<file path="src/rtl/bsg_dramsim3_ch_arbiter.sv">
// Round-robin arbiter that shares one DRAM channel among several requesters.
// Read tags and write ids are queued in issue order so returning read data and
// outgoing write data are routed to the right requester.
module bsg_dramsim3_ch_arbiter #(
    parameter int num_req_p            = 4,
    parameter int channel_addr_width_p = 29,
    parameter int data_width_p         = 256,
    parameter int fifo_els_p           = 16
) (
    input  logic                                       clk,
    input  logic                                       reset,

    input  logic [num_req_p-1:0]                       req_v_i,
    input  logic [num_req_p-1:0]                       req_write_not_read_i,
    input  logic [num_req_p*channel_addr_width_p-1:0]  req_ch_addr_i,
    output logic [num_req_p-1:0]                       req_yumi_o,

    input  logic [num_req_p-1:0]                       req_data_v_i,
    input  logic [num_req_p*data_width_p-1:0]          req_data_i,
    output logic [num_req_p-1:0]                       req_data_yumi_o,

    output logic [num_req_p-1:0]                       resp_v_o,
    output logic [data_width_p-1:0]                    resp_data_o,

    output logic                                       mem_v_o,
    output logic                                       mem_write_not_read_o,
    output logic [channel_addr_width_p-1:0]            mem_ch_addr_o,
    input  logic                                       mem_yumi_i,

    output logic                                       mem_data_v_o,
    output logic [data_width_p-1:0]                    mem_data_o,
    input  logic                                       mem_data_yumi_i,

    input  logic                                       mem_data_v_i,
    input  logic [data_width_p-1:0]                    mem_data_i,

    output logic                                       error_o
);

    localparam int idx_w_lp = (num_req_p > 1) ? $clog2(num_req_p) : 1;
    localparam int ptr_w_lp = (fifo_els_p > 1) ? $clog2(fifo_els_p) : 1;
    localparam int cnt_w_lp = ptr_w_lp + 1;
    localparam logic [cnt_w_lp-1:0] full_cnt_lp = cnt_w_lp'(fifo_els_p);
    localparam logic [idx_w_lp-1:0] last_idx_lp = idx_w_lp'(num_req_p - 1);

    // reset is active-low: outputs are only live while it is high
    logic run;
    assign run = reset;

    // round-robin pointer
    logic [idx_w_lp-1:0] rr_q, rr_d;

    // read-tag FIFO
    logic [idx_w_lp-1:0] rt_mem_q [fifo_els_p];
    logic [ptr_w_lp-1:0] rt_rptr_q, rt_rptr_d, rt_wptr_q, rt_wptr_d;
    logic [cnt_w_lp-1:0] rt_cnt_q, rt_cnt_d;

    // write-id FIFO
    logic [idx_w_lp-1:0] wi_mem_q [fifo_els_p];
    logic [ptr_w_lp-1:0] wi_rptr_q, wi_rptr_d, wi_wptr_q, wi_wptr_d;
    logic [cnt_w_lp-1:0] wi_cnt_q, wi_cnt_d;

    logic error_q, error_d;

    logic                            grant_found;
    logic [idx_w_lp-1:0]             grant_idx;
    logic                            grant_wnr;
    logic [channel_addr_width_p-1:0] grant_addr;
    logic [idx_w_lp-1:0]             rt_head, wi_head;
    logic [data_width_p-1:0]         wi_data;
    logic                            wi_data_v;
    logic                            rt_empty, rt_full, wi_empty, wi_full;
    logic                            rt_push, rt_pop, wi_push, wi_pop;
    logic                            accept;

    assign rt_empty = (rt_cnt_q == '0);
    assign rt_full  = (rt_cnt_q == full_cnt_lp);
    assign wi_empty = (wi_cnt_q == '0);
    assign wi_full  = (wi_cnt_q == full_cnt_lp);
    assign rt_head  = rt_mem_q[rt_rptr_q];
    assign wi_head  = wi_mem_q[wi_rptr_q];

    // first valid requester at or after the priority pointer, wrapping around
    always_comb begin
        logic [idx_w_lp-1:0] cand;
        grant_found = 1'b0;
        grant_idx   = '0;
        cand        = rr_q;
        for (int k = 0; k < num_req_p; k++) begin
            if (!grant_found && req_v_i[cand]) begin
                grant_found = 1'b1;
                grant_idx   = cand;
            end
            cand = (cand == last_idx_lp) ? '0 : cand + 1'b1;
        end
    end

    // select command fields of the granted requester and data of the write-id head
    always_comb begin
        grant_wnr  = 1'b0;
        grant_addr = '0;
        wi_data    = '0;
        wi_data_v  = 1'b0;
        for (int k = 0; k < num_req_p; k++) begin
            if (grant_idx == idx_w_lp'(k)) begin
                grant_wnr  = req_write_not_read_i[k];
                grant_addr = req_ch_addr_i[k*channel_addr_width_p +: channel_addr_width_p];
            end
            if (wi_head == idx_w_lp'(k)) begin
                wi_data   = req_data_i[k*data_width_p +: data_width_p];
                wi_data_v = req_data_v_i[k];
            end
        end
    end

    // a pop in the same cycle frees a full FIFO, so issue is not blocked by it
    assign rt_pop       = run & mem_data_v_i & ~rt_empty;
    assign mem_data_v_o = run & ~wi_empty & wi_data_v;
    assign wi_pop       = mem_data_yumi_i & mem_data_v_o;

    assign mem_v_o              = run & grant_found & (~rt_full | rt_pop) & (~wi_full | wi_pop);
    assign mem_write_not_read_o = run & grant_wnr;
    assign mem_ch_addr_o        = run ? grant_addr : '0;
    assign accept               = mem_v_o & mem_yumi_i;
    assign rt_push              = accept & ~grant_wnr;
    assign wi_push              = accept & grant_wnr;

    assign req_yumi_o      = accept ? (num_req_p'(1) << grant_idx) : '0;
    assign req_data_yumi_o = wi_pop ? (num_req_p'(1) << wi_head)   : '0;
    assign mem_data_o      = run ? wi_data : '0;
    assign resp_v_o        = rt_pop ? (num_req_p'(1) << rt_head)   : '0;
    assign resp_data_o     = mem_data_i;
    assign error_o         = error_q;

    // next-state for pointer, FIFO bookkeeping and sticky error
    always_comb begin
        rr_d      = rr_q;
        rt_rptr_d = rt_rptr_q;
        rt_wptr_d = rt_wptr_q;
        rt_cnt_d  = rt_cnt_q;
        wi_rptr_d = wi_rptr_q;
        wi_wptr_d = wi_wptr_q;
        wi_cnt_d  = wi_cnt_q;
        if (accept) begin
            rr_d = (grant_idx == last_idx_lp) ? '0 : grant_idx + 1'b1;
        end
        if (rt_push) rt_wptr_d = rt_wptr_q + 1'b1;
        if (rt_pop)  rt_rptr_d = rt_rptr_q + 1'b1;
        if (rt_push && !rt_pop) rt_cnt_d = rt_cnt_q + 1'b1;
        if (!rt_push && rt_pop) rt_cnt_d = rt_cnt_q - 1'b1;
        if (wi_push) wi_wptr_d = wi_wptr_q + 1'b1;
        if (wi_pop)  wi_rptr_d = wi_rptr_q + 1'b1;
        if (wi_push && !wi_pop) wi_cnt_d = wi_cnt_q + 1'b1;
        if (!wi_push && wi_pop) wi_cnt_d = wi_cnt_q - 1'b1;
        error_d = error_q
                | (mem_data_v_i & rt_empty)
                | (mem_data_yumi_i & ~mem_data_v_o);
    end

    // control registers, cleared by reset (discards any outstanding tags)
    always_ff @(posedge clk) begin
        if (!reset) begin
            rr_q      <= '0;
            rt_rptr_q <= '0;
            rt_wptr_q <= '0;
            rt_cnt_q  <= '0;
            wi_rptr_q <= '0;
            wi_wptr_q <= '0;
            wi_cnt_q  <= '0;
            error_q   <= 1'b0;
        end else begin
            rr_q      <= rr_d;
            rt_rptr_q <= rt_rptr_d;
            rt_wptr_q <= rt_wptr_d;
            rt_cnt_q  <= rt_cnt_d;
            wi_rptr_q <= wi_rptr_d;
            wi_wptr_q <= wi_wptr_d;
            wi_cnt_q  <= wi_cnt_d;
            error_q   <= error_d;
        end
    end

    // FIFO storage; entries are only meaningful below the counts, so no reset
    always_ff @(posedge clk) begin
        if (rt_push) rt_mem_q[rt_wptr_q] <= grant_idx;
        if (wi_push) wi_mem_q[wi_wptr_q] <= grant_idx;
    end

endmodule

</file>
<file path="config.mk">
export PLATFORM = asap7
export DESIGN_NAME = bsg_dramsim3_ch_arbiter
export DESIGN_NICKNAME = d
export VERILOG_FILES = /design/src/rtl/bsg_dramsim3_ch_arbiter.sv
export SDC_FILE = /design/constraint.sdc
export NUM_CORES = 1
export LEC_CHECK = 0
export ABC_AREA = 1
export BUFFER_PORTS_ARGS = -buffer_cell BUFx2_ASAP7_75t_R
export CORE_AREA = 1 1 66.5 66.7
export CORNER = TC
export CTS_BUF_LIST = BUFx4_ASAP7_75t_R
export DETAILED_ROUTE_END_ITERATION = 7
export DIE_AREA = 0 0 67.5 67.7
export PLACE_DENSITY_LB_ADDON = 0.08
export REMOVE_ABC_BUFFERS = 1
export SYNTH_ARGS = -nofsm -noshare
export SYNTH_HDL_FRONTEND = slang
export SYNTH_SLANG_ARGS = --single-unit
</file>
<file path="constraint.sdc">
# times in ps, capacitances in fF
create_clock -name clk -period 690 [get_ports clk]
set_input_delay 34.5 -clock clk [delete_from_list [all_inputs] [get_ports clk]]
set_output_delay 34.5 -clock clk [all_outputs]
set_load 1 [all_outputs]
</file>
<file path="asap7_excerpts/config.mk">
# Excerpt of asap7/config.mk
# The design's config.mk overrides what is set with ?=.
export DONT_USE_CELLS          = *x1p*_ASAP7* *xp*_ASAP7*
export DONT_USE_CELLS          += SDF* ICG*
export MIN_ROUTING_LAYER       ?= M2
export MIN_CLK_ROUTING_LAYER   ?= M4
export MAX_ROUTING_LAYER       ?= M7
</file>
<file path="asap7_excerpts/tech.lef">
# Excerpt of asap7/lef/asap7_tech_1x_201209.lef
LAYER M1
  TYPE ROUTING ;
  DIRECTION VERTICAL ;
  PITCH 0.036 ;
  WIDTH 0.018 ;
END M1
LAYER M2
  TYPE ROUTING ;
  DIRECTION HORIZONTAL ;
  WIDTH 0.018 ;
  PITCH 0.045 0.036 ;
END M2
LAYER M3
  TYPE ROUTING ;
  DIRECTION VERTICAL ;
  PITCH 0.036 ;
  WIDTH 0.018 ;
END M3
LAYER M4
  TYPE ROUTING ;
  DIRECTION HORIZONTAL ;
  PITCH 0.048 ;
  WIDTH 0.024 ;
END M4
LAYER M5
  TYPE ROUTING ;
  DIRECTION VERTICAL ;
  PITCH 0.048 ;
  WIDTH 0.024 ;
END M5
LAYER M6
  TYPE ROUTING ;
  DIRECTION HORIZONTAL ;
  PITCH 0.064 ;
  WIDTH 0.032 ;
END M6
LAYER M7
  TYPE ROUTING ;
  DIRECTION VERTICAL ;
  PITCH 0.064 ;
  WIDTH 0.032 ;
  TYPE ROUTING ;
  DIRECTION VERTICAL ;
END M7
# Excerpt of asap7/lef/asap7sc7p5t_28_R_1x_220121a.lef
SITE asap7sc7p5t
  CLASS CORE ;
  SIZE 0.054 BY 0.270 ;
END asap7sc7p5t
</file>
<file path="asap7_excerpts/setRC.tcl">
# Excerpt of asap7/setRC.tcl
# Resistance in kohm and capacitance in fF, per um of wire. Final timing uses extracted values instead.
set_layer_rc -layer M2 -resistance 4.62311E-02 -capacitance 1.84542E-01
set_layer_rc -layer M3 -resistance 3.63251E-02 -capacitance 1.53955E-01
set_layer_rc -layer M4 -resistance 2.03083E-02 -capacitance 1.89434E-01
set_layer_rc -layer M5 -resistance 1.93005E-02 -capacitance 1.71593E-01
set_layer_rc -layer M6 -resistance 1.18619E-02 -capacitance 1.76146E-01
set_layer_rc -layer M7 -resistance 1.25311E-02 -capacitance 1.47030E-01
set_wire_rc -signal -resistance 3.23151E-02 -capacitance 1.73323E-01
set_wire_rc -clock -resistance 5.13971E-02 -capacitance 1.44549E-01
</file>
<file path="asap7_excerpts/cells.lib">
/* An excerpt, not the whole library; the values are those that the flow read. Cells: for some kinds
   of gate, the type with the most instances after synthesis of the first run. Some cells of the
   worst setup path after synthesis of the first run are included. Some of that path's arcs have
   their delay table, with only the index points near the path's slews and loads. Where several
   tables fit an arc's edges, the slowest sets its delay; tables that set no delay on this path are
   left out. Further tables are examples, with their first few index points only. All files have the
   units and conditions of the first. Other cells, attributes and tables are omitted. */
/* asap7/lib/NLDM/asap7sc7p5t_AO_RVT_TT_nldm_211120.lib.gz */
library (asap7sc7p5t_AO_RVT_TT_nldm_211120) {
  delay_model : table_lookup;
  capacitive_load_unit (1,ff);
  leakage_power_unit : "1pW";
  time_unit : "1ps";
  voltage_unit : "1V";
  nom_temperature : 25;
  nom_voltage : 0.7;
  operating_conditions (PVT_0P7V_25C) {
    process : 1;
    temperature : 25;
    voltage : 0.7;
  }
  lu_table_template (delay_template_7x7_x1) {
    variable_1 : input_net_transition;
    variable_2 : total_output_net_capacitance;
  }
  power_lut_template (power_template_7x7_x1) {
    variable_1 : input_transition_time;
    variable_2 : total_output_net_capacitance;
  }
  cell (AO22x1_ASAP7_75t_R) {
    area : 0.13122;
    leakage_power () {
      value : 109.675;
    }
    pin (Y) {
      direction : output;
      function : "(A1 * A2) + (B1 * B2)";
      internal_power () {
        related_pin : "B2";
        when : "(!A1 * !A2 * B1)";
        rise_power (power_template_7x7_x1) {
          index_1 ("5, 10");
          index_2 ("0.72, 1.44");
          values ( \
            "0.103749, 0.108001", \
            "0.10092, 0.104738" \
          );
        }
      }
    }
    pin (A1) {
      direction : input;
      capacitance : 0.373286;
      rise_capacitance : 0.373286;
      fall_capacitance : 0.372736;
    }
    pin (A2) {
      direction : input;
      capacitance : 0.408576;
      rise_capacitance : 0.404259;
      fall_capacitance : 0.408576;
    }
    pin (B1) {
      direction : input;
      capacitance : 0.396932;
      rise_capacitance : 0.396932;
      fall_capacitance : 0.391589;
    }
    pin (B2) {
      direction : input;
      capacitance : 0.423442;
      rise_capacitance : 0.423442;
      fall_capacitance : 0.423239;
    }
  }
  cell (AOI21x1_ASAP7_75t_R) {
    area : 0.11664;
    pin (Y) {
      direction : output;
      function : "(!A1 * !B) + (!A2 * !B)";
      timing () {
        related_pin : "A2";
        timing_sense : negative_unate;
        timing_type : combinational;
        cell_fall (delay_template_7x7_x1) {
          index_1 ("20, 40, 80");
          index_2 ("1.44, 2.88, 5.76");
          values ( \
            "13.3614, 17.7008, 25.9404", \
            "16.7794, 21.8327, 30.7354", \
            "21.5903, 27.9274, 38.5339" \
          );
        }
      }
    }
    pin (A1) {
      direction : input;
      capacitance : 1.11252;
      rise_capacitance : 1.09883;
      fall_capacitance : 1.11252;
    }
    pin (A2) {
      direction : input;
      capacitance : 0.963289;
      rise_capacitance : 0.963289;
      fall_capacitance : 0.962465;
    }
    pin (B) {
      direction : input;
      capacitance : 1.13437;
      rise_capacitance : 1.13437;
      fall_capacitance : 1.1324;
    }
  }
}
/* asap7/lib/NLDM/asap7sc7p5t_INVBUF_RVT_TT_nldm_220122.lib.gz */
library (asap7sc7p5t_INVBUF_RVT_TT_nldm_211120) {
  lu_table_template (delay_template_7x7_x1) {
    variable_1 : input_net_transition;
    variable_2 : total_output_net_capacitance;
  }
  cell (BUFx2_ASAP7_75t_R) {
    area : 0.0729;
    leakage_power () {
      value : 136.426;
    }
    pin (Y) {
      direction : output;
      function : "A";
    }
    pin (A) {
      direction : input;
      capacitance : 0.534279;
      rise_capacitance : 0.534279;
      fall_capacitance : 0.53423;
    }
  }
  cell (INVx1_ASAP7_75t_R) {
    area : 0.04374;
    leakage_power () {
      value : 51.1588;
    }
    pin (Y) {
      direction : output;
      function : "!A";
      timing () {
        related_pin : "A";
        timing_sense : negative_unate;
        timing_type : combinational;
        cell_fall (delay_template_7x7_x1) {
          index_1 ("20, 40, 80, 160");
          index_2 ("1.44, 2.88, 5.76");
          values ( \
            "13.3743, 18.4017, 27.697", \
            "17.8226, 24.5832, 35.049", \
            "23.7179, 33.1966, 47.1425", \
            "31.2389, 44.3655, 63.7283" \
          );
        }
      }
    }
    pin (A) {
      direction : input;
      capacitance : 0.619928;
      rise_capacitance : 0.619928;
      fall_capacitance : 0.619647;
    }
  }
}
/* asap7/lib/NLDM/asap7sc7p5t_OA_RVT_TT_nldm_211120.lib.gz */
library (asap7sc7p5t_OA_RVT_TT_nldm_211120) {
  cell (OA21x2_ASAP7_75t_R) {
    area : 0.10206;
    leakage_power () {
      value : 177.822;
    }
    pin (Y) {
      direction : output;
      function : "(A1 * B) + (A2 * B)";
    }
    pin (A1) {
      direction : input;
      capacitance : 0.554684;
      rise_capacitance : 0.547145;
      fall_capacitance : 0.554684;
    }
    pin (A2) {
      direction : input;
      capacitance : 0.584891;
      rise_capacitance : 0.583924;
      fall_capacitance : 0.584891;
    }
    pin (B) {
      direction : input;
      capacitance : 0.572654;
      rise_capacitance : 0.572654;
      fall_capacitance : 0.565111;
    }
  }
}
/* asap7/lib/NLDM/asap7sc7p5t_SIMPLE_RVT_TT_nldm_211120.lib.gz */
library (asap7sc7p5t_SIMPLE_RVT_TT_nldm_211120) {
  lu_table_template (delay_template_7x7_x1) {
    variable_1 : input_net_transition;
    variable_2 : total_output_net_capacitance;
  }
  cell (NAND2x1_ASAP7_75t_R) {
    area : 0.08748;
    leakage_power () {
      value : 91.2355;
    }
    pin (Y) {
      direction : output;
      function : "(!A) + (!B)";
    }
    pin (A) {
      direction : input;
      capacitance : 0.990183;
      rise_capacitance : 0.990183;
      fall_capacitance : 0.953971;
    }
    pin (B) {
      direction : input;
      capacitance : 0.990331;
      rise_capacitance : 0.988843;
      fall_capacitance : 0.990331;
    }
  }
  cell (NAND2x2_ASAP7_75t_R) {
    area : 0.1458;
    pin (Y) {
      direction : output;
      function : "(!A) + (!B)";
      timing () {
        related_pin : "B";
        timing_sense : negative_unate;
        timing_type : combinational;
        cell_rise (delay_template_7x7_x1) {
          index_1 ("20, 40");
          index_2 ("2.88, 5.76, 11.52");
          values ( \
            "16.9193, 22.8014, 34.3481", \
            "22.6464, 30.0821, 42.0118" \
          );
        }
      }
    }
    pin (A) {
      direction : input;
      capacitance : 1.92205;
      rise_capacitance : 1.92205;
      fall_capacitance : 1.84754;
    }
    pin (B) {
      direction : input;
      capacitance : 2.03952;
      rise_capacitance : 2.03814;
      fall_capacitance : 2.03952;
    }
  }
  cell (XNOR2x1_ASAP7_75t_R) {
    area : 0.17496;
    pin (Y) {
      direction : output;
      function : "(A * B) + (!A * !B)";
      timing () {
        related_pin : "A";
        timing_sense : positive_unate;
        timing_type : combinational;
        when : "B";
        cell_rise (delay_template_7x7_x1) {
          index_1 ("20, 40, 80");
          index_2 ("1.44, 2.88, 5.76");
          values ( \
            "25.6192, 29.1677, 35.3686", \
            "30.9303, 34.5007, 40.7418", \
            "38.1069, 41.7571, 48.1008" \
          );
        }
      }
    }
    pin (A) {
      direction : input;
      capacitance : 1.51956;
      rise_capacitance : 1.48636;
      fall_capacitance : 1.51956;
    }
    pin (B) {
      direction : input;
      capacitance : 1.51635;
      rise_capacitance : 1.50544;
      fall_capacitance : 1.51635;
    }
  }
}
</file>
**Yosys cells after proc, flatten, opt, wreduce, memory -nomap -nowiden**

Memory sizes are Yosys's and may differ from the RTL's. A register that Yosys moved wholly into a read port is not among the register bits.
Cells that the tools add are included.

- Register bits: 29
- RAM bits: 64
- Bits of input ports: 1413
- Output and inout port bits: 557
- Word-level logic and storage cells: 137
- Memories: 2

Memories:

| memory | words | bits a word | read ports | clocked after memory_dff | write ports | line | RTL |
|---|---|---|---|---|---|---|---|
| rt_mem_q | 16 | 2 | 1 | 1 | 1 | 54 | `logic [idx_w_lp-1:0] rt_mem_q [fifo_els_p];` |
| wi_mem_q | 16 | 2 | 1 | 1 | 1 | 59 | `logic [idx_w_lp-1:0] wi_mem_q [fifo_els_p];` |

- $add $sub $neg: 12
- Order comparisons: 4
- Equal/unequal tests: 11
- Shift-type cells: 3
- Multiplexer cells: 53
- Bitwise operators: 24
- Reductions and logical operators: 20

Operators with widths:

| operator | number |
|---|---|
| 256-bit 2-to-1 mux | 5 |
| 29-bit 2-to-1 mux | 5 |
| 4-bit 2-to-1 mux | 7 |
| 1-bit 2-to-1 mux | 20 |
| 5-bit 2-to-1 mux | 4 |
| 4-bit by 1-bit adder with 4-bit output (second input constant) | 4 |
| 2-bit 2-to-1 mux | 8 |
| 1-bit bitwise AND | 14 |
| 2-bit equality test (second input constant) | 7 |
| 2-bit by 3-bit < comparator with 1-bit output (second input constant) | 4 |
| 1-bit by 2-bit << shifter with 4-bit output (first input constant) | 3 |
| 5-bit by 1-bit adder with 5-bit output (second input constant) | 2 |
| 5-bit equality test (second input constant) | 2 |
| 5-bit logical NOT | 2 |
| 5-bit by 1-bit subtractor with 5-bit output (second input constant) | 2 |
| 2-bit by 1-bit adder with 2-bit output (second input constant) | 4 |
| 1-bit binary-select mux with 2-bit select | 4 |
| 1-bit logical AND | 7 |
| 1-bit logical NOT | 7 |
| 1-bit NOT | 6 |
| 2-bit by 1-bit equality test with 1-bit output (second input constant) | 2 |
| 2-bit logical NOT | 2 |
| 1-bit bitwise OR | 4 |
| 2-bit nonzero test | 2 |

**Longest topological paths before layout**

Gate-level depths: netlist of the first run.

- Word-level depth: 22
- Gate-level depth with buffers: 24
- Depth with buffers taken out: 24

**Worst setup path after synthesis of the first run**

No wires, ideal clock.

- Kind: register to register
- Start point: register rr_q[1]
- End point: register wi_cnt_q[3]
- Library setup time: 20.3 ps
- Arrival time: 577.1 ps
- Slack: 92.6 ps
- Stages on the path, launching flop included: 23
- Path buffers: 0
- Period minus slack after synthesis: 597.4 ps
- Cells stage by stage: DFFHQNx1 > XNOR2x1 > INVx2 > AND2x2 > AOI21x1 > INVx1 > OR3x1 > NAND2x2 > NAND2x1 > INVx1 > AOI21x1 > NAND2x2 > NAND2x2 > NAND2x1 > INVx1 > FAx1 > INVx1 > FAx1 > AO21x1 > NOR2x1 > OAI21x1 > NAND2x1 > NOR2x1

- Cells in the longest elaborated chain, start to end: 21
- Elaborated cells on any way between the ends: 49
- Classes of those cells: 3 x add/sub; 6 x eq/ne; 24 x mux; 5 x bitwise; 11 x reduce/logical

RTL lines:

| element | line | RTL |
|---|---|---|
| start, declared | 51 | `logic [idx_w_lp-1:0] rr_q, rr_d;` |
| start signal, assigned | 172 | `rr_q <= rr_d;` |
| parallel branches: the longest is 17 deep, another holds 2-bit by 1-bit adder with 2-bit output | -- |  |
| 1-bit bitwise AND * | 126 | `assign wi_push = accept & grant_wnr;` |
| 1-bit logical NOT | 154 | `if (!wi_push && wi_pop) wi_cnt_d = wi_cnt_q - 1'b1;` |
| 1-bit logical AND | 154 |  |
| 5-bit 2-to-1 mux / 2-bit nonzero test (equally long branches) | -- |  |
| end signal, assigned | 178 | `wi_cnt_q <= wi_cnt_d;` |
| end, declared | 61 | `logic [cnt_w_lp-1:0] wi_cnt_q, wi_cnt_d;` |

Every way passes the cells marked *. The select of a mux whose other input is x is not followed.
A chain may end at the register's enable or synchronous reset.

**The excerpt's cells in the synthesized netlist of the first run**

Instances and area:

| cell | number | total area (µm²) |
|---|---|---|
| AO22x1 | 570 | 74.795 |
| BUFx2 | 435 | 31.712 |
| OA21x2 | 290 | 29.597 |
| INVx1 | 126 | 5.511 |
| NAND2x1 | 105 | 9.185 |
| AOI21x1 | 31 | 3.616 |
| NAND2x2 | 18 | 2.624 |
| XNOR2x1 | 1 | 0.175 |
| other types (25) | 500 | 73.760 |
| total | 2076 | 230.976 |

**Slew, load and delay along the worst setup path after synthesis of the first run**

No wires, ideal clock.

- Kind: register to register
- Launch clock arrival: 0.0 ps

Arcs:

| cell | arc | edges | input transition (ps) | fanout | load capacitance (fF) | arc delay (ps) |
|---|---|---|---|---|---|---|
| DFFHQNx1 | CLK to QN | rise to rise | 0.0 | 4 | 4.20 | 64.0 |
| XNOR2x1 | A to Y | rise to rise | 47.9 | 3 | 2.77 | 35.7 |
| INVx2 | A to Y | rise to fall | 38.0 | 2 | 1.02 | 11.0 |
| AND2x2 | A to Y | fall to fall | 11.8 | 2 | 1.69 | 22.9 |
| AOI21x1 | B to Y | fall to rise | 10.8 | 3 | 1.76 | 16.2 |
| INVx1 | A to Y | rise to fall | 23.5 | 4 | 2.75 | 19.0 |
| OR3x1 | B to Y | fall to fall | 23.0 | 2 | 2.57 | 39.9 |
| NAND2x2 | B to Y | fall to rise | 24.1 | 9 | 10.34 | 33.5 |
| NAND2x1 | B to Y | rise to fall | 52.9 | 3 | 2.73 | 24.6 |
| INVx1 | A to Y | fall to rise | 29.7 | 3 | 2.03 | 20.6 |
| AOI21x1 | A2 to Y | rise to fall | 25.0 | 1 | 1.85 | 15.5 |
| NAND2x2 | A to Y | fall to rise | 19.1 | 6 | 7.30 | 27.3 |
| NAND2x2 | A to Y | rise to fall | 39.7 | 7 | 8.64 | 26.0 |
| NAND2x1 | B to Y | fall to rise | 37.2 | 2 | 2.54 | 27.2 |
| INVx1 | A to Y | rise to fall | 35.6 | 2 | 2.99 | 23.6 |
| FAx1 | CI to CON | fall to rise | 27.4 | 3 | 1.73 | 33.7 |
| INVx1 | A to Y | rise to fall | 51.7 | 1 | 2.00 | 22.5 |
| FAx1 | B to CON | fall to rise | 25.1 | 2 | 1.55 | 33.6 |
| AO21x1 | B to Y | rise to rise | 49.0 | 1 | 0.96 | 25.0 |
| NOR2x1 | A to Y | rise to fall | 13.9 | 2 | 2.27 | 17.1 |
| OAI21x1 | A2 to Y | fall to rise | 26.4 | 1 | 0.99 | 16.5 |
| NAND2x1 | B to Y | rise to fall | 20.4 | 1 | 1.01 | 11.5 |
| NOR2x1 | B to Y | fall to rise | 14.9 | 1 | 0.56 | 10.2 |

- Arrival time: 577.1 ps
- Data required time: 669.7 ps
- Slack: 92.6 ps

==> out/summary.txt, run 1 <==
outcome -> finished, final reports clean
clk root buf -> BUFx4
CP Cell Sequence -> INVx2 -> NAND2x1 -> AOI21x1 -> INVx1 -> NAND2x1 -> NAND2x1 -> NAND2x2 -> NOR2x2 -> BUFx10 -> AO22x1 -> OA21x2 -> BUFx2
vias -> 29793
M3 Use GR -> 12.4%
Die ar. -> 4570 um2
Boundary Pins -> 1970
top-area cell type share of the netlist area -> 32.4%
clock buffer depth -> 2
worst slew pin tran -> 257 ps
Post-Place Worst Slack -> 45.4 ps
WL/cell -> 10.7 um
Crit. End Element -> output pin
Worst-Skew Late Latency -> 80 ps
largest net degree at the start of global routing -> 90
Post-synth top cells -> AO22x1 (570), BUFx2 (435), OA21x2 (290)
max_cap viols -> 0
minimum period implied by the final worst setup slack -> 652 ps
DRC -> 0
total chip power -> 0.00237 W
Max-slew headroom -> 19.6%
Cells after Synth -> 2076
Setup WS post-layout -> 38.1 ps
PD cells -> 7110 nW/um2
CP max stage delay -> 86 ps
routing usage on M4 -> 15.0%
Post-Layout Cell Count -> 3892
Synth area leaders -> AO22x1 (32%), BUFx2 (14%), OA21x2 (13%)
Hold Fails Final Rpt -> 0
period utilization -> 94.5%
endpoints failing setup -> 0
Arrival @ worst endpoint -> 617 ps
Die W -> 67.5 um
H-tree depth -> 3
GRT Resource Usage Total -> 10.5%
P_leak -> 272 nW
Syn. warnings -> 1
Fmax -> 1.53 GHz
Port Buffers -> 1457
Worst R2R End -> rt_cnt_q[3]
GP Congestion -> 0.602
Inst Count DP -> 3874
r2r setup slk -> 48 ps
Initial Util -> 5.38%
synth unique cells -> 33
Hold WC Path Type -> in -> reg
RSZ-0062 raised after global routing -> yes
number of global-route vias before repair -> 26989
biggest area consumer among synthesized cells -> AO22x1
share of cells above drive strength 1 -> 60.2%
grt total ovfl -> 0
first-pass GRT wire length -> 47100 um
count leader, synth -> AO22x1
sequential share of the synthesized area -> 12.8%
total CTS buffers -> 9
VDD IR-drop max -> 0.00185 V
clock sinks -> 101
synthesized flop and latch total -> 101
Async SR Flop Fraction -> 0%
CTS tree -> built
worst-path fanout max -> 89
Final #Nets -> 4573
hold path depth -> 4
critical path class -> reg -> out
Antenna diodes -> 0
CTS clk-pin slew, worst paths -> 38 ps
M2 GRT Util -> 15.1%
DPL Wire Length -> 36500 um
die height -> 67.7 um
area grow syn2layout -> 44.5%
router iterations before antenna repair -> 4
Core Util, Final -> 7.77%
Critical Path RT -> 656 ps
Most used DFF post-synth -> DFFHQNx1
most frequent CP cell -> NAND2x1
syn avg cell area -> 0.111 um2
drt initial violations -> 350
critical path's slowest cell -> DFFHQNx2
GRT Max-Usage Layer -> M2
FILL cells -> 16587
HP Start -> mem_data_v_i
WHS Endpoint -> error_o
Via density -> 7.65
Setup Buffers After CTS -> 0
final worst clock skew -> 7.85 ps
final wirelength -> 41700 um
Antenna Nets Post-Route -> 0
Mapped Area -> 231 um2
Rows -> 243
type of origin of the critical path -> register
R2R cell count -> 24
Core Area -> 4290 um2
final slew viol count -> 0
[logic make-up after synthesis]
family	count (synthesis)	synth area share (%)
AOI/OAI and AO/OA	1056	54.2
xor gates and xnor gates	1	0.0757
adders and majority gates	4	0.353
buffers and inverters	575	16.8
DFF	101	12.8
and+or+nand+nor	339	15.9
[report_power, final]
part           switching, W  leakage (nW)  internal (W)  total [W]
sequential        0.0000213          22.2      0.000210   0.000231
clock             0.0000740          1.79     0.0000290   0.000103
combinational       0.00114           248      0.000895    0.00204
total               0.00124           272       0.00113    0.00237
[repair_timing]
action,in CTS,in global routing
endpoints found under the setup margin,0,82
hold buffers,2,0
gates resized for setup,0,19
endpoints found under the hold margin,5,0
[area by class of cell]
type | count | area (um2) | area share (%)
Multi-Input combinational cell | 1400 | 163 | 48.9
Timing Repair Buffer | 1512 | 112 | 33.7
Sequential cell | 101 | 29.5 | 8.83
Tap cell | 731 | 21.3 | 6.39
Inverter | 132 | 5.96 | 1.79
Clock buffer | 9 | 0.919 | 0.275
Clock inverter | 7 | 0.612 | 0.183
[layout by cell type (no fill, tap or decap), types with 5 or more instances in the layout]
| cell type | synthesis | final |
|---|---|---|
| DFFHQNx1 | 101 | 100 |
| NAND2x2 | 18 | 18 |
| AO22x1 | 570 | 554 |
| OR3x1 | 23 | 23 |
| NOR3x1 | 8 | 8 |
| NOR2x1 | 62 | 60 |
| BUFx4 | 0 | 9 |
| AND2x2 | 26 | 26 |
| NAND3x1 | 57 | 57 |
| INVx1 | 126 | 125 |
| NAND2x1 | 105 | 105 |
| AND3x1 | 20 | 20 |
| AO22x2 | 0 | 16 |
| AO21x1 | 79 | 79 |
| BUFx6f | 3 | 12 |
| NOR2x2 | 10 | 12 |
| AOI21x1 | 31 | 31 |
| BUFx3 | 3 | 38 |
| BUFx2 | 435 | 1458 |
| INVx4 | 2 | 5 |
| OA21x2 | 290 | 290 |
| OAI21x1 | 82 | 82 |
[worst max path at each step]
stage / start / endpoint / slack, ps / depth (start not counted)
6_report: register / mem_data_o[7] / 38 / 12
5_1_grt: register / mem_data_o[78] / -3 / 12
4_1_cts: register / mem_data_o[147] / 10 / 13
3_5_place_dp: register / rt_cnt_q[3] / 45 / 24
3_3_place_gp: register / rt_cnt_q[3] / 47 / 24
2_1_floorplan: register / mem_data_o[0] / -193 / 10
[flip-flops by register name, summed over array words and instances (netlist names), named ones only]
register / flops
rt_mem_q: 32
wi_mem_q: 32
rt_cnt_q: 5
wi_cnt_q: 5
rt_rptr_q: 4
rt_wptr_q: 4
wi_rptr_q: 4
wi_wptr_q: 4
rr_q: 2
error_o: 1
[layer usage]
metal	share of wire, %	wire, um
M7	0.055	23
M6	8.9	3710
M5	11	4590
M4	25	10600
M3	27	11300
M2	27	11400
[through the flow]
stage | hold slack (ps) | instance area [um2] | setup TNS [ps]
after floorplan | 35.0 | 198 | -49001
after global placement | 62.4 | 332 | 0
after detailed placement | 62.4 | 332 | 0
after CTS | 3.44 | 333 | 0
after global routing | 4.23 | 334 | -7.36
final | 11.0 | 334 | 0
[critical path: cells and delay by family (launching register included)]
family / cells / cell delay (ps)
simple gates: 5 / 132
compound gates: 3 / 111
flops: 1 / 86
buf+inv: 4 / 131
Power figures use the tool's default switching activity.
==> run 2, diff against run 1 <==
Settings changed: CTS_BUF_LIST BUFx4_ASAP7_75t_R to BUFx4_ASAP7_75t_R BUFx8_ASAP7_75t_R.
==> run 2 against run 1 <==
  * First-iteration DRC count is 2.3% higher
  * Cell area hardly changed
  * Clock skew is 3.4 ps lower
  * Critical path depth is 1 higher
  * Highest routed layer unchanged
  * Largest cell class unchanged
==> out/summary.txt, run 2 (synthesized netlist as in run 1, its figures left out) <==
outcome -> finished, final reports clean
Post-Place Worst Slack -> 45.4 ps
Setup WS post-layout -> 41.0 ps
drt initial violations -> 358
area grow syn2layout -> 44.7%
Port Buffers -> 1457
PD cells -> 7160 nW/um2
Die ar. -> 4570 um2
share of cells above drive strength 1 -> 59.8%
commonest non-fill, non-tap cell in the layout -> BUFx2
Crit. End Element -> output pin
VDD IR-drop max -> 0.00188 V
P_leak -> 272 nW
Setup Buffers After CTS -> 0
Gate power share -> 85.1%
Clk pwr share -> 5.2%
router iterations before antenna repair -> 4
Boundary Pins -> 1970
final worst clock skew -> 4.42 ps
period utilization -> 94.1%
number of global-route vias before repair -> 26992
setup TNS -> 0 ps
GRT Resource Usage Total -> 10.5%
vias -> 29876
endpoints failing setup -> 0
Rows -> 243
Worst-Skew Late Latency -> 64 ps
Worst R2R End -> wi_cnt_q[3]
Antenna Nets Post-Route -> 0
FF-to-FF Start -> rr_q[0]
r2r setup slk -> 60 ps
first-pass GRT wire length -> 47100 um
worst-path fanout max -> 80
Regs by FF count -> rt_mem_q x32, wi_mem_q x32
DRC -> 0
R2R cell count -> 22
critical path class -> reg -> out
die height -> 67.7 um
WHS Endpoint -> wi_rptr_q[2]
DPL Wire Length -> 36500 um
M3 WL -> 11300 um
DRT M2 WL -> 11400 um
Flop pwr share -> 9.7%
Fmax -> 1.54 GHz
final wirelength -> 41700 um
grt total ovfl -> 0
hold path depth -> 2
clk root buf -> BUFx8
GP Congestion -> 0.602
sw power -> 0.00124 W
Critical Path RT -> 656 ps
final slew viol count -> 0
type of origin of the critical path -> register
minimum period implied by the final worst setup slack -> 649 ps
Core Area -> 4290 um2
CTS tree -> built
Die W -> 67.5 um
Via density -> 7.68
WL/cell -> 10.7 um
Hold Fails Final Rpt -> 0
most frequent cells in the layout -> BUFx2 (1456), AO22x1 (566), OA21x2 (290), INVx1 (125), NAND2x1 (105)
clock sinks -> 101
Antenna diodes -> 0
worst slew pin tran -> 257 ps
CTS clk-pin slew, worst paths -> 23 ps
max_cap viols -> 0
switching part of the total -> 51.9%
Final #Nets -> 4571
WL M4 -> 10600 um
clock buffer depth -> 2
cell-internal power -> 0.00115 W
H-tree depth -> 3
Initial Util -> 5.38%
HP Start -> reset
total CTS buffers -> 9
Hold WC Path Type -> in -> reg
Arrival @ worst endpoint -> 615 ps
largest net degree at the start of global routing -> 90
Core Util, Final -> 7.78%
Max-slew headroom -> 19.6%
==> run 2: cell count changes in the layout (fill, tap and decap cells not counted), sizes merged <==
cell,previous run,this run
BUF,1521,1519
==> run 2: final cells by class <==
class | instances | area, um2
clock buffers | 9 | 1.57
clock inverters | 7 | 0.612
fillers | 16582 | 3960
inverters | 132 | 5.98
multi-input cells | 1400 | 163
flip-flops and latches | 101 | 29.5
well taps | 731 | 21.3
repair buffers | 1510 | 112
==> run 2: power by group through the flow <==
| stage | logic, W | clock network [W] | registers [W] |
|---|---|---|---|
| global placement | 0.00211 | 0 | 0.000240 |
| floorplan | 0.00119 | 0 | 0.000237 |
| CTS | 0.00211 | 0.000130 | 0.000232 |
| finish | 0.00204 | 0.000125 | 0.000232 |
| detailed placement | 0.00210 | 0 | 0.000240 |
| global route | 0.00218 | 0.000136 | 0.000234 |
==> run 2: what timing repair did <==
| action | 4_1_cts | 5_1_grt |
|---|---|---|
| endpoints found under the setup margin | 0 | 34 |
| resized for setup | 0 | 7 |
| hold buffers | 0 | 0 |
==> run 2: per-layer routing <==
layer | track usage (%) | share of wire (%) | vias to the layer above
M1 | - | - | 9555
M6 | 8.85 | 8.9 | 50
M4 | 15.0 | 25 | 1476
M5 | 6.45 | 11 | 404
M3 | 12.4 | 27 | 3088
M2 | 15.1 | 27 | 15303
M7 | 0.0156 | 0.055 | -
==> run 2: stage by stage <==
| step | cell area (um2) | hold slack (ps) | total power, W | cells |
|---|---|---|---|---|
| floorplan | 198 | 35.0 | 0.00143 | 1633 |
| global placement | 332 | 62.4 | 0.00235 | 3874 |
| detailed placement | 332 | 62.4 | 0.00234 | 3874 |
| CTS | 334 | 14.3 | 0.00247 | 3890 |
| global route | 334 | 21.1 | 0.00255 | 3890 |
| finish | 334 | 19.5 | 0.00239 | 3890 |
==> run 2: worst max path at each step <==
stage	end	cells past startpoint	slack [ps]	startpoint
2_1_floorplan	mem_data_o[0]	10	-193	register
3_3_place_gp	rt_cnt_q[3]	24	47	register
3_5_place_dp	rt_cnt_q[3]	24	45	register
4_1_cts	mem_data_o[147]	13	31	register
5_1_grt	mem_data_o[147]	13	-0.3	register
6_report	mem_data_o[188]	13	41	register
==> run 2: worst max-delay path, stage by stage (launching register included) <==
cell      delay [ps]
DFFHQNx2          82
BUFx6f            34
AND2x2            25
INVx1             11
AOI21x1           12
AOI21x1           14
NAND2x1           19
NAND2x2           37
NOR2x1            45
BUFx3             39
BUFx10            32
AO22x1            76
OA21x2            34
BUFx2             22
==> run 3, diff against run 2 <==
Settings changed: CORE_AREA 1 1 66.5 66.7 to 1 1 66 66.2, DIE_AREA 0 0 67.5 67.7 to 0 0 67 67.2.
Clock period 690 ps to 810 ps, I/O delays scaled along.
==> run 3 against run 2 <==
  * Cell area is 0.65% lower
  * Sequential share of layout area grew 0.053 points
  * Power shrank 16%
  * Global-route usage increased by 0.054 points
  * Critical endpoint is now wi_cnt_q[3]
  * Largest cell class unchanged
  * Largest power group unchanged
  * Highest routed layer unchanged
==> out/summary.txt, run 3 (synthesized netlist as in run 1, its figures left out) <==
outcome -> finished, final reports clean
CTS clk-pin slew, worst paths -> 21 ps
clock buffer depth -> 2
total chip power -> 0.00202 W
Initial Util -> 5.46%
CP Cell Sequence -> XNOR2x1 -> INVx2 -> AND2x2 -> AOI21x1 -> INVx1 -> AO21x1 -> OAI21x1 -> INVx4 -> NAND2x2 -> NOR2x1 -> NOR2x1 -> NAND2x2 -> NAND2x2 -> NAND2x1 -> INVx1 -> FAx1 -> INVx1 -> FAx1 -> NAND2x1 -> NOR2x1 -> OAI21x1 -> NAND2x1 -> NOR2x1
share of cells above drive strength 1 -> 59.4%
Arrival @ worst endpoint -> 745 ps
Antenna Nets Post-Route -> 0
PD cells -> 6080 nW/um2
WL/cell -> 10.7 um
max_cap viols -> 0
type of origin of the critical path -> register
vias -> 29796
Port Buffers -> 1457
Post-Place Worst Slack -> 106 ps
CP Depth -> 23
total CTS buffers -> 9
grt total ovfl -> 0
Setup Buffers After CTS -> 0
RSZ-0062 raised after global routing -> no
worst-path fanout max -> 13
Fmax -> 1.44 GHz
Antenna diodes -> 0
Max-slew headroom -> 28.7%
most frequent cells in the layout -> BUFx2 (1456), AO22x1 (570), OA21x2 (290), INVx1 (125), NAND2x1 (105)
Die ar. -> 4500 um2
endpoints failing setup -> 0
CTS tree -> built
final worst clock skew -> 4.49 ps
commonest non-fill, non-tap cell in the layout -> BUFx2
DRC -> 0
Worst-Skew Late Latency -> 63 ps
post-CTS resize count -> 0
DPL Wire Length -> 36300 um
Core Area -> 4230 um2
final slew viol count -> 0
CP max stage delay -> 87 ps
Boundary Pins -> 1970
number of global-route vias before repair -> 26850
hold path depth -> 3
GRT Resource Usage Total -> 10.5%
drt initial violations -> 485
die height -> 67.2 um
R2R cell count -> 23
Crit. End Element -> register
minimum period implied by the final worst setup slack -> 695 ps
Worst Path Buf+Inv -> 5
critical path's slowest cell -> DFFHQNx1
cts hold-fix bufs -> 0
first-pass GRT wire length -> 46700 um
P_leak -> 268 nW
delay-heaviest family, CP -> simple AND/OR/NAND/NOR gates
area grow syn2layout -> 43.7%
Final #Nets -> 4557
GP Congestion -> 0.610
Hold Fails Final Rpt -> 0
critical path class -> reg -> reg
period utilization -> 85.8%
Via density -> 7.70
clk root buf -> BUFx8
router iterations before antenna repair -> 4
Setup WS post-layout -> 115 ps
final wirelength -> 41400 um
Critical Path RT -> 860 ps
most frequent CP cell -> NOR2x1
VDD IR-drop max -> 0.00166 V
Hold WC Path Type -> in -> reg
H-tree depth -> 3
worst slew pin tran -> 228 ps
clock sinks -> 101
Rows -> 241
Die W -> 67 um
largest net degree at the start of global routing -> 90
Regs by FF count -> rt_mem_q x32, wi_mem_q x32
## run 3: cell types whose count changed in the layout (fill, tap and decap cells not counted), sizes merged
| cell | before | now |
|---|---|---|
| BUF | 1519 | 1507 |
| INV | 139 | 137 |
## run 3: worst reg2reg max path, stage delays in order (launching register included)
cell      delay [ps]
DFFHQNx1          87
XNOR2x1           40
INVx2             12
AND2x2            24
AOI21x1           19
INVx1             22
AO21x1            29
OAI21x1           66
INVx4             31
NAND2x2           26
NOR2x1            16
NOR2x1            19
NAND2x2           24
NAND2x2           40
NAND2x1           26
INVx1             27
FAx1              33
INVx1             26
FAx1              30
NAND2x1           23
NOR2x1            22
OAI21x1           19
NAND2x1           12
NOR2x1            12
## run 3: metrics by stage
stage	std cells	hold slack, ps	utilization [%]	setup TNS [ps]	cell area, um2
after global routing	3870	28.3	7.85	0	332
after CTS	3870	25.2	7.85	0	332
after floorplan	1633	41.0	-	-19291	198
after detailed placement	3854	61.9	7.80	0	330
final	3870	33.5	7.85	0	332
after global placement	3854	62.4	7.80	0	330
## run 3: layout make-up
class	instances	area [um2]
Sequential cell	101	29.5
Clock inverter	5	0.423
Timing Repair Buffer	1496	110
Fill cell	16368	3900
Inverter	132	5.96
Multi-Input combinational cell	1400	163
Clock buffer	11	1.85
Tap cell	725	21.1
## run 3: final timing paths
kind | start | to | slack [ps]
worst max-delay path | rr_q[0] | wi_cnt_q[3] | 115
worst min-delay path | mem_data_yumi_i | wi_rptr_q[0] | 33
worst max register to register | rr_q[0] | wi_cnt_q[3] | 115
worst min register to register | rt_mem_q[7][1] | rt_mem_q[7][1] | 63
## run 3: power breakdown
group,switching (W),leakage [nW],internal [W]
Sequential,0.0000172,22.1,0.000179
Combinational,0.000971,243,0.000739
Clock,0.0000629,2.99,0.0000472
## run 3: layer usage
layer / up-vias / GRT usage [%] / wire (um)
M1: 9525 / - / -
M2: 15145 / 15.3 / 11300
M3: 3011 / 12.7 / 11500
M4: 1575 / 14.9 / 10500
M5: 484 / 6.14 / 4290
M6: 56 / 8.92 / 3730
M7: - / 0 / 23
